File: src/rtl/jump_pkg.sv
// Shared types and constants for the jump/branch issue controller.
package jump_pkg;

    typedef enum logic [1:0] {
        ST_IDLE = 2'd0,
        ST_SEND = 2'd1,
        ST_WAIT = 2'd2,
        ST_DONE = 2'd3
    } state_t;

    localparam logic [2:0] CMP_BEQ  = 3'd0;
    localparam logic [2:0] CMP_BNE  = 3'd1;
    localparam logic [2:0] CMP_BLT  = 3'd2;
    localparam logic [2:0] CMP_BGE  = 3'd3;
    localparam logic [2:0] CMP_BLTU = 3'd4;
    localparam logic [2:0] CMP_BGEU = 3'd5;

    localparam int TIMEOUT_DEFAULT = 15;

    // JALR targets are halfword-aligned by clearing the low bit.
    function automatic logic [31:0] clr_bit0(input logic [31:0] a);
        return {a[31:1], 1'b0};
    endfunction

endpackage

File: src/rtl/jump_ctrl.sv
// Issue-side controller for the jump FU: holds one instruction, pulses fu_en, resolves redirect/link.
// Latency: issue-to-redirect 3 cycles with a 1-cycle FU; one instruction every 4 cycles.
// Backpressure: issue_ready only in IDLE; FU stalls bounded by a TIMEOUT-cycle watchdog.
module jump_ctrl
    import jump_pkg::*;
#(
    parameter int TIMEOUT = TIMEOUT_DEFAULT
) (
    input  logic        clk,
    input  logic        rst,
    input  logic        issue_valid,
    output logic        issue_ready,
    input  logic        is_jal,
    input  logic        is_jalr,
    input  logic        is_branch,
    input  logic [2:0]  cmp_ctrl,
    input  logic [31:0] rs1_data,
    input  logic [31:0] rs2_data,
    input  logic [31:0] imm,
    input  logic [31:0] pc,
    input  logic [4:0]  rd,
    output logic        fu_en,
    output logic        fu_jalr,
    output logic [2:0]  fu_cmp_ctrl,
    output logic [31:0] fu_rs1,
    output logic [31:0] fu_rs2,
    output logic [31:0] fu_imm,
    output logic [31:0] fu_pc,
    input  logic        fu_finish,
    input  logic        fu_cmp_res,
    input  logic [31:0] fu_pc_jump,
    output logic        redirect_valid,
    output logic [31:0] redirect_pc,
    output logic        flush,
    output logic        wb_valid,
    output logic [4:0]  wb_rd,
    output logic [31:0] wb_data,
    output logic        busy,
    output logic        timeout_err
);

    localparam int CW = (TIMEOUT < 2) ? 1 : $clog2(TIMEOUT);

    state_t        r_state;
    state_t        w_next;
    logic [CW-1:0] r_cnt;
    logic          r_jal;
    logic          r_jalr;
    logic          r_br;
    logic [2:0]    r_cmp;
    logic [31:0]   r_rs1;
    logic [31:0]   r_rs2;
    logic [31:0]   r_imm;
    logic [31:0]   r_pc;
    logic [4:0]    r_rd;
    logic [31:0]   r_target;
    logic          r_taken;
    logic          r_err;

    logic          w_hs;
    logic          w_fin;
    logic          w_tmo;

    assign w_hs  = issue_valid & (r_state == ST_IDLE);
    assign w_fin = fu_finish & (r_state == ST_WAIT);
    assign w_tmo = ~fu_finish & (r_state == ST_WAIT) & (r_cnt == CW'(TIMEOUT - 1));

    always_ff @(posedge clk) begin
        if (rst) begin
            r_state <= ST_IDLE;
        end else begin
            r_state <= w_next;
        end
    end

    always_comb begin
        w_next = r_state;
        unique case (r_state)
            ST_IDLE: if (w_hs) w_next = ST_SEND;
            ST_SEND: w_next = ST_WAIT;
            ST_WAIT: begin
                if (w_fin) begin
                    w_next = ST_DONE;
                end else if (w_tmo) begin
                    w_next = ST_IDLE;
                end
            end
            ST_DONE: w_next = ST_IDLE;
            default: w_next = ST_IDLE;
        endcase
    end

    // Class bits are decoded once at issue so jalr dominates every later use.
    always_ff @(posedge clk) begin
        if (rst) begin
            r_cnt    <= '0;
            r_jal    <= 1'b0;
            r_jalr   <= 1'b0;
            r_br     <= 1'b0;
            r_cmp    <= '0;
            r_rs1    <= '0;
            r_rs2    <= '0;
            r_imm    <= '0;
            r_pc     <= '0;
            r_rd     <= '0;
            r_target <= '0;
            r_taken  <= 1'b0;
            r_err    <= 1'b0;
        end else begin
            if (w_hs) begin
                r_jalr <= is_jalr;
                r_jal  <= is_jal & ~is_jalr;
                r_br   <= is_branch & ~is_jal & ~is_jalr;
                r_cmp  <= cmp_ctrl;
                r_rs1  <= rs1_data;
                r_rs2  <= rs2_data;
                r_imm  <= imm;
                r_pc   <= pc;
                r_rd   <= rd;
            end
            if (w_fin) begin
                r_target <= fu_pc_jump;
                r_taken  <= r_jal | r_jalr | (r_br & fu_cmp_res);
            end
            if (w_tmo) begin
                r_err <= 1'b1;
            end
            r_cnt <= (r_state == ST_WAIT) ? r_cnt + 1'b1 : '0;
        end
    end

    always_comb begin
        issue_ready    = (r_state == ST_IDLE);
        busy           = (r_state != ST_IDLE);
        fu_en          = (r_state == ST_SEND);
        fu_jalr        = r_jalr;
        fu_cmp_ctrl    = r_cmp;
        fu_rs1         = r_rs1;
        fu_rs2         = r_rs2;
        fu_imm         = r_imm;
        fu_pc          = r_pc;
        timeout_err    = r_err;
        redirect_valid = 1'b0;
        redirect_pc    = '0;
        flush          = 1'b0;
        wb_valid       = 1'b0;
        wb_rd          = '0;
        wb_data        = '0;
        if (r_state == ST_DONE) begin
            redirect_valid = r_taken;
            flush          = r_taken;
            redirect_pc    = r_jalr ? clr_bit0(r_target) : r_target;
            wb_valid       = (r_jal | r_jalr) & (r_rd != 5'd0);
            wb_rd          = r_rd;
            wb_data        = r_pc + 32'd4;
        end
    end

endmodule
File: config.mk
export PLATFORM = asap7
export DESIGN_NAME = jump_ctrl
export DESIGN_NICKNAME = d
export VERILOG_FILES = /design/src/rtl/jump_pkg.sv /design/src/rtl/jump_ctrl.sv
export SDC_FILE = /design/constraint.sdc
export NUM_CORES = 1
export LEC_CHECK = 0
export ABC_CLOCK_PERIOD_IN_PS = 428
export BUFFER_PORTS_ARGS = -buffer_cell BUFx4_ASAP7_75t_R
export CAP_MARGIN = 15
export CORE_ASPECT_RATIO = 0.6
export CORE_MARGIN = 1
export CORE_UTILIZATION = 50
export CORNER = TC
export DETAILED_ROUTE_END_ITERATION = 10
export MAX_ROUTING_LAYER = M5
export PLACE_DENSITY_LB_ADDON = 0.1
export REMOVE_ABC_BUFFERS = 1
export SYNTH_ARGS = -nofsm -noshare
export SYNTH_HDL_FRONTEND = slang
export SYNTH_SLANG_ARGS = --single-unit
export TNS_END_PERCENT = 10
File: constraint.sdc
# times in ps, capacitances in fF
create_clock -name clk -period 428 [get_ports clk]
set_clock_uncertainty 15 [all_clocks]
set_input_delay 64.2 -clock clk [delete_from_list [all_inputs] [get_ports clk]]
set_output_delay 64.2 -clock clk [all_outputs]
set_load 1 [all_outputs]
Yosys cells after proc, flatten, opt, wreduce, memory -nomap -nowiden
Cells that the tools add are included.
Widths: inputs -> output; s select.
{"block": "totals", "wordCells": 52, "reg_bits": 179, "out_inout_bits": 208, "inputBits": 176}
{"block": "classes", "n_mux": 10, "bitwise_logic": 15, "eq_ne": 6, "reduce_logical": 5, "addsub": 2}
{"operator": "$mux 32", "n": 2}
{"operator": "$add 32x3->32 const B", "n": 1}
{"operator": "$and 1x1->1", "n": 9}
{"operator": "$pmux 2 s4", "n": 1}
{"operator": "$mux 2", "n": 3}
{"operator": "$mux 5", "n": 1}
{"operator": "$reduce_bool 5->1", "n": 1}
{"operator": "$add 4x1->4 const B", "n": 1}
{"operator": "$eq 2x2->1 const B", "n": 2}
{"operator": "$eq 4x4->1 const B", "n": 1}
{"operator": "$not 1->1", "n": 4}
{"operator": "$mux 1", "n": 3}
{"operator": "$ne 3x3->1 const B", "n": 1}
{"operator": "$eq 2x1->1 const B", "n": 1}
{"operator": "$logic_not 2->1", "n": 1}
{"operator": "$ne 2x1->1 const B", "n": 1}
{"operator": "$or 1x1->1", "n": 2}
{"operator": "$reduce_and 2->1", "n": 1}
{"operator": "$reduce_bool 2->1", "n": 1}
{"operator": "$reduce_or 2->1", "n": 1}

Depth between registers and ports, before layout
Gate-level depths: netlist of the first run.
{"block": "logic_depth", "ltp_word": 6, "depth_mapped": 7, "ltp_nobuf": 4}

Worst setup path before layout of the first run
No wires, ideal clock.
{"block": "synth_path", "path_kind": "reg-to-output", "from": "reg r_pc[2] (netlist: fu_pc[2])", "to": "out wb_data[23]", "setup_slack_ps": 85.0, "arrival_time_ps": 263.8, "n_path_buf": 1, "path_stages_with_launch": 6, "required_time_ps": 348.8, "path_cell_list": "DFFHQNx1 OR4x2 OR3x1 BUFx6f OR4x1 OA211x2"}
{"block": "synth_via", "elab_chain_cells": 2}
{"element": "start, declared", "line_no": "jump_ctrl.sv:54", "source": "logic [31:0] r_pc;"}
{"element": "start signal, assigned", "line_no": "jump_ctrl.sv:118", "source": "r_pc <= pc;"}
{"element": "$add 32x3->32", "line_no": "jump_ctrl.sv:155", "source": "wb_data = r_pc + 32'd4;"}
{"element": "$mux 32", "line_no": "jump_ctrl.sv:149", "source": "if (r_state == ST_DONE) begin"}
{"element": "end, declared", "line_no": "jump_ctrl.sv:37", "source": "output logic [31:0] wb_data,"}
No other way between the ends.

Worst setup path after layout of the first run
{"block": "layout_path", "from": "reg r_pc[6] (netlist: fu_pc[6])", "to": "out wb_data[23]"}
The elaborated chain is that of the path after synthesis.

==> results_dict.tcl, run 1 <==
set metrics [dict create \
    drc_errors 0 \
    clkSinkCount 179 \
    avgViaCountPerCell 6.78 \
    ys_ff_latch 179 \
    placedInstanceArea_sq_um 153 \
    path_class "reg2out" \
    cts_root_buf "BUFx4" \
    dp.cells 1312 \
    cts_made_buffers 17 \
    vdd_drop_max_mv 4.93 \
    die_h_um 13.8 \
    async_reset_ff_share_pct 0 \
    overflow 0 \
    yosysTopAreaCell "DFFHQNx1" \
    wl_m2_um 1180 \
    cts.path.max_buffers 2 \
    cap_violations 0 \
    crit_fanout 5 \
    post-place-ws_ps 29.2 \
    path_clk_slew_ps 18 \
    synth.distinct_cells 26 \
    fill_cells 1056 \
    utilization_pct 76.9 \
    dp_hpwl_um 2270 \
    relSlewSlack_pct 35.5 \
    violations "setup timing" \
    initial_core_util_pct 50.8 \
    first_pass_iters 4 \
    hold_path_class "in2reg" \
    drt-wirelength-per-cell_um 2.16 \
    htree_levels 4 \
    required_ps 349 \
    setup_ws_ps -13.9 \
    r2r_cells 4 \
    status "finished, violations left" \
    synth_top_cell_area_share_pct 45.3 \
    synth.avg_cell_area_sq_um 0.128 \
    worst_pin_slew_ps 206 \
    end_kind "output pin" \
    grtUsageTotal_pct 16.5 \
    min_period_over_period_pct 103 \
    grt_pass1_vias 9179 \
    fp.dieW_um 21.6 \
    core_sq_um 227 \
    wl_m4_um 490 \
    hold_depth 3 \
    rows 43 \
    cts_tree "built" \
    antenna_left 0 \
    fin_area_sq_um 175 \
    setup_violations 10 \
    start_kind "flop" \
    instances_no_fill 1540 \
    worstPathArrival_ps 363 \
    synthTopCellsByArea "DFFHQNx1 45%, OA211x2 18%, OR2x2 10%, INVx1 5.5%, BUFx2 4.2%" \
    rsz0062_at_grt "yes" \
    power_density_nw_per_um2 8000 \
    clk_latency_ps 86 \
    io_pins 384 \
    syn_to_final_growth_pct 51.5 \
    routabilityCongestion 0.671 \
    drv_slew 0 \
    ys_warn_count 1 \
    grt_max_degree 115 \
    num-nets-final 1619 \
    synth_ff_type "DFFHQNx1" \
    vias 10439 \
    min_period_ps 442 \
    ys_seq_area_share_pct 45.3 \
    p_leak_nw 179 \
    max_clock_freq_mhz 2260 \
    final_layout_size_suffix_gt1_share_pct 66.3 \
    hold_viol_final 0 \
    port_buffers 383 \
    synth_cells 899 \
    dr_wl_m3_um 1420 \
    drt-initial-drc-count 213 \
    grt_pass1_wl_um 4770 \
    die_area_sq_um 297 \
    wirelength_um 3320 \
    synthTopCellsByCount "179 x DFFHQNx1, 175 x OA211x2, 145 x INVx1" \
    synth_area_sq_um 115 \
    yosysMostFrequentCell "DFFHQNx1" \
    n_antenna_cell 0 \
]
-- critical path, cell delays in order (launching register included) --
cell	delay, ps
DFFHQNx1	63
OR4x1	43
OR3x2	44
BUFx6f	24
OR4x1	41
OA211x2	43
BUFx6f	19
-- placed cells by master, fill, tap and decap left out, types with 5 or more instances in the layout --
cell / count
BUFx4f: 9
BUFx10: 21
INVx1: 144
OR4x1: 9
OA21x2: 7
AND3x1: 19
OR2x2: 135
BUFx2: 171
OAI21x1: 9
OR5x1: 8
OR3x1: 13
BUFx4: 376
AND2x2: 12
BUFx6f: 8
NAND2x1: 48
DFFHQNx1: 177
NOR2x1: 42
BUFx3: 33
OA211x2: 175
NOR3x1: 5
-- logic make-up (layout without fill, tap and decap cells) --
logic type,Yosys count,count (layout),synth area share (%)
simple gates,298,298,23.3
xor+xnor,3,3,0.417
compound gates,205,205,21.0
buf+inv,214,769,9.96
flops,179,179,45.3
-- per-layer routing --
metal	GRT usage, %	share of wire, %	up-vias
M1	-	-	4058
M2	28.1	35	5277
M7	-	0	-
M3	20.1	43	827
M6	-	0	0
M4	8.44	15	277
M5	7.09	7.2	0
-- where the power goes --
| group | internal (mW) | switching (mW) |
|---|---|---|
| Clock | 0.279 | 0.183 |
| Combinational | 0.224 | 0.129 |
| Sequential | 0.558 | 0.0234 |
-- worst paths after layout --
path | start | endpoint | slack (ps)
max | fu_pc[6] | wb_data[23] | -14
min | fu_finish | r_state[0] | 6
max reg2reg | r_state[1] | fu_rs1[12] | 84
min reg2reg | timeout_err | timeout_err | 51
-- metrics by stage --
step           hold slack, ps  power, mW  setup TNS (ps)
6_report                 5.83       1.40           -90.4
5_1_grt                 0.416       1.43            -251
4_1_cts                0.0101       1.38           -97.8
3_5_place_dp             51.5      0.912               0
3_3_place_gp             51.7      0.910               0
2_1_floorplan            46.4      0.792          -17013
-- repair_timing --
action                                  in CTS  in global routing
pin swaps                                   13                  9
hold buffers                                75                 94
hold endpoints to repair                    74                 94
setup buffers                               27                  2
resized for setup                           10                  6
endpoints found under the setup margin      20                 45
-- cell type report --
class                           count  area [sq um]  area share, %
Tap cell                           86          2.51           1.44
Sequential cell                   179          52.2           29.9
Clock inverter                      3         0.262          0.150
Inverter                          145          6.37           3.65
Clock buffer                       27          5.67           3.25
Multi-Input combinational cell    506          51.7           29.6
Timing Repair Buffer              594          55.9           32.0
-- state kept, by name, indices dropped and copies added (netlist names), 2 cells and up --
name	count
r_rd	5
r_state	2
fu_cmp_ctrl	3
r_target	32
fu_rs1	32
r_cnt	4
fu_rs2	32
fu_pc	32
fu_imm	32
No activity file was read; power rests on OpenSTA's default activity.
==> run 2: changes to the inputs <==
SETUP_SLACK_MARGIN = 50.0   (was not set)
==> results_dict.tcl, run 2 (synthesis results as in run 1) <==
set metrics [dict create \
    setup_tns_ps -62.3 \
    setup_ws_ps -12.0 \
    hold_viol_final 0 \
    drt-wirelength-per-cell_um 2.16 \
    final_common_cell "BUFx4" \
    vdd_drop_max_mv 4.94 \
    p_leak_nw 182 \
    overflow 0 \
    final_cell_mix "367 x BUFx4, 176 x DFFHQNx1, 175 x OA211x2" \
    worstPathArrival_ps 361 \
    grt_max_degree 115 \
    die_area_sq_um 297 \
    hold_path_class "in2reg" \
    cap_violations 0 \
    path_clk_slew_ps 16 \
    end_kind "output pin" \
    fin_hold_ws_ps 6.14 \
    initial_core_util_pct 50.8 \
    total_power_mw 1.40 \
    antenna_left 0 \
    io_pins 384 \
    avgViaCountPerCell 6.75 \
    relSlewSlack_pct 37.7 \
    dp_hpwl_um 2270 \
    cpMaxStageDelayCell "DFFHQNx1" \
    routabilityCongestion 0.671 \
    fp.dieW_um 21.6 \
    fill_cells 1031 \
    num-nets-final 1628 \
    required_ps 349 \
    rsz0062_at_grt "yes" \
    crit_fanout 5 \
    vias 10452 \
    wirelength_um 3340 \
    port_buffers 383 \
    min_period_over_period_pct 103 \
    rows 43 \
    cts.path.max_buffers 2 \
    cts_made_buffers 17 \
    worst_pin_slew_ps 199 \
    status "finished, violations left" \
    grt_pass1_vias 9197 \
    die_h_um 13.8 \
    syn_to_final_growth_pct 52.6 \
    cts_root_buf "BUFx4" \
    violations "setup timing" \
    grt_pass1_wl_um 4770 \
    n_antenna_cell 0 \
    drc_errors 0 \
    core_sq_um 227 \
    setup_violations 9 \
    cts_tree "built" \
    grtUsageTotal_pct 16.5 \
    clk_latency_ps 85 \
    clkSinkCount 179 \
    drv_slew 0 \
    max_stage_delay_ps 63 \
    drt-initial-drc-count 196 \
    final_layout_size_suffix_gt1_share_pct 66.6 \
    start_kind "flop" \
    htree_levels 4 \
    first_pass_iters 4 \
    max_clock_freq_mhz 2270 \
    post-place-ws_ps 29.2 \
    path_class "reg2out" \
    power_density_nw_per_um2 7940 \
    min_period_ps 440 \
    cp_cell_sequence "OR4x1, OR3x2, BUFx6f, OR4x1, OA211x2, BUFx6f" \
]
[run 2: report_power, final]
part           switching (mW)  internal, mW  total [mW]
registers              0.0236         0.558       0.582
clock network           0.183         0.279       0.461
logic                   0.129         0.225       0.355
[run 2: area by class of cell]
type	count	area [sq um]	share of cell area [%]
well taps	86	2.51	1.43
repair buffers	603	57.0	32.4
clock inverters	3	0.262	0.149
inverters	145	6.37	3.62
flip-flops and latches	179	52.2	29.7
clock buffers	27	5.67	3.22
multi-input cells	506	51.9	29.5
[run 2: repair_timing]
item / in CTS / in global routing
pin swaps: 25 / 20
gates resized for setup: 25 / 10
hold buffers: 75 / 94
endpoints found under the setup margin: 66 / 63
setup buffers: 28 / 10
endpoints found under the hold margin: 74 / 94
[run 2: final timing paths]
kind | start | end | slack (ps) | cells past startpoint
hold reg to reg | timeout_err | timeout_err | 52 | 2
hold / removal | pc[26] | fu_pc[26] | 6 | 2
setup / recovery | fu_pc[6] | wb_data[18] | -12 | 6
setup reg to reg | r_state[0] | fu_imm[12] | 90 | 4
[run 2: per-layer routing]
layer	up-vias	wire length [um]	share of wire, %	GRT usage [%]
M1	4075	-	-	-
M2	5273	1180	35	28.4
M3	839	1440	43	20.1
M4	265	497	15	8.11
M5	0	232	6.9	7.09
M6	0	0	0	-
M7	-	0	0	-
[run 2: critical path, delay by kind of cell (launching register included)]
family / cells / cell delay, ps
simple gates: 3 / 128
compound gates: 1 / 42
flops: 1 / 63
buf+inv: 2 / 42
[run 2: through the flow]
step                area [sq um]  std cells  utilization (%)
finish                       176       1549             77.5
floorplan                    110        830                -
global placement             153       1312             67.6
detailed placement           153       1312             67.6
CTS                          168       1445             74.0
global route                 176       1549             77.5
==> run 3: changes to the inputs <==
SKIP_LAST_GASP = 1   (was not set)
==> results_dict.tcl, run 3 (synthesis results as in run 1) <==
set metrics [dict create \
    wl_m2_um 1170 \
    cts_root_buf "BUFx4" \
    cts.path.max_buffers 2 \
    hold_end "fu_pc[26]" \
    relSlewSlack_pct 32.3 \
    final_layout_size_suffix_gt1_share_pct 66.3 \
    max_clock_freq_mhz 2270 \
    required_ps 349 \
    die_area_sq_um 297 \
    rsz0062_at_grt "yes" \
    post-place-ws_ps 29.2 \
    num-nets-final 1625 \
    antenna_left 0 \
    regToRegStartpoint "r_state[0]" \
    violations "setup timing" \
    status "finished, violations left" \
    grt_max_degree 115 \
    cp_top_family "simple AND/OR/NAND/NOR gates" \
    n_antenna_cell 0 \
    multi_input_area_sq_um 51.6 \
    routabilityCongestion 0.671 \
    crit_fanout 5 \
    drt-initial-drc-count 220 \
    setup_violations 14 \
    fill_cells 1050 \
    path_class "reg2out" \
    cts_made_buffers 17 \
    io_pins 384 \
    p_leak_nw 180 \
    min_period_over_period_pct 103 \
    cap_violations 0 \
    initial_core_util_pct 50.8 \
    path_clk_slew_ps 16 \
    cpMaxStageDelayCell "DFFHQNx1" \
    htree_levels 4 \
    register_area_sq_um 52.2 \
    start_kind "flop" \
    final_common_cell "BUFx4" \
    power_density_nw_per_um2 7980 \
    regToRegSetupSlack_ps 86 \
    drc_errors 0 \
    worst_pin_slew_ps 217 \
    core_sq_um 227 \
    cp_cell_sequence "OR4x1, OR3x2, BUFx6f, OR4x1, OA211x2, BUFx6f" \
    top_layer "M5" \
    avgViaCountPerCell 6.77 \
    min_period_ps 440 \
    worstPathArrival_ps 361 \
    clk_latency_ps 85 \
    vias 10471 \
    clkSinkCount 179 \
    wirelength_um 3330 \
    placedInstanceArea_sq_um 153 \
    grtUsageTotal_pct 16.5 \
    rows 43 \
    port_buffers 383 \
    dr_wl_m3_um 1430 \
    total_power_mw 1.40 \
    fp.dieW_um 21.6 \
    min-delay-start "pc[26]" \
    hold_depth 2 \
    overflow 0 \
    hold_path_class "in2reg" \
    die_h_um 13.8 \
    setup_ws_ps -12.5 \
    end_kind "output pin" \
    timing.rr.end "fu_cmp_ctrl[0]" \
    dp.cells 1312 \
    max_stage_delay_ps 63 \
    wl_m4_um 498 \
    fin_area_sq_um 175 \
    grt_pass1_wl_um 4770 \
    syn_to_final_growth_pct 51.8 \
    dp_hpwl_um 2270 \
    first_pass_iters 4 \
    fin_hold_ws_ps 5.91 \
    drt-wirelength-per-cell_um 2.15 \
    final_cell_mix "377 x BUFx4, 178 x DFFHQNx1, 175 x OA211x2" \
    hold_viol_final 0 \
    cts_tree "built" \
    vdd_drop_max_mv 4.94 \
    instances_no_fill 1546 \
    grt_pass1_vias 9173 \
    drv_slew 0 \
    r2r_cells 4 \
    path_buf_inv 2 \
]
run 3: cell types whose count changed in the layout (fill, tap and decap cells not counted), sizes merged:
cell	before	now
BUF	630	627
run 3: area by class of cell:
class / count / area share, %
Clock inverter: 3 / 0.150
Clock buffer: 27 / 3.24
Sequential cell: 179 / 29.8
Timing Repair Buffer: 600 / 32.2
Inverter: 145 / 3.64
Multi-Input combinational cell: 506 / 29.5
Tap cell: 86 / 1.43
run 3: layer usage:
layer | track usage (%) | vias up
M1 | - | 4070
M2 | 28.4 | 5282
M3 | 20.2 | 852
M4 | 8.08 | 267
M5 | 7.09 | 0
M6 | - | 0
M7 | - | -
run 3: what timing repair did:
action	in CTS	in global routing
pin swaps	12	9
hold buffers	75	94
resized for setup	8	5
setup endpoints to repair	66	70
setup buffers	28	7
endpoints found under the hold margin	74	94
run 3: power by group:
part / switching, mW / internal, mW
registers: 0.0232 / 0.558
clock network: 0.183 / 0.279
logic: 0.129 / 0.225
run 3: how the worst max path moves through the flow:
stage                    start             end  depth (start not counted)
CTS                   fu_pc[6]     wb_data[23]                          6
floorplan           r_state[0]  fu_cmp_ctrl[0]                          3
global placement      fu_pc[7]     wb_data[31]                          6
finish                fu_pc[6]     wb_data[18]                          6
detailed placement    fu_pc[7]     wb_data[31]                          6
global route          fu_pc[6]     wb_data[19]                          7
run 3: metrics by stage:
stage               setup TNS (ps)  util, %
finish                       -86.8     77.1
global route                  -396     77.1
CTS                           -109     73.8
detailed placement               0     67.6
global placement                 0     67.6
floorplan                   -17013        -
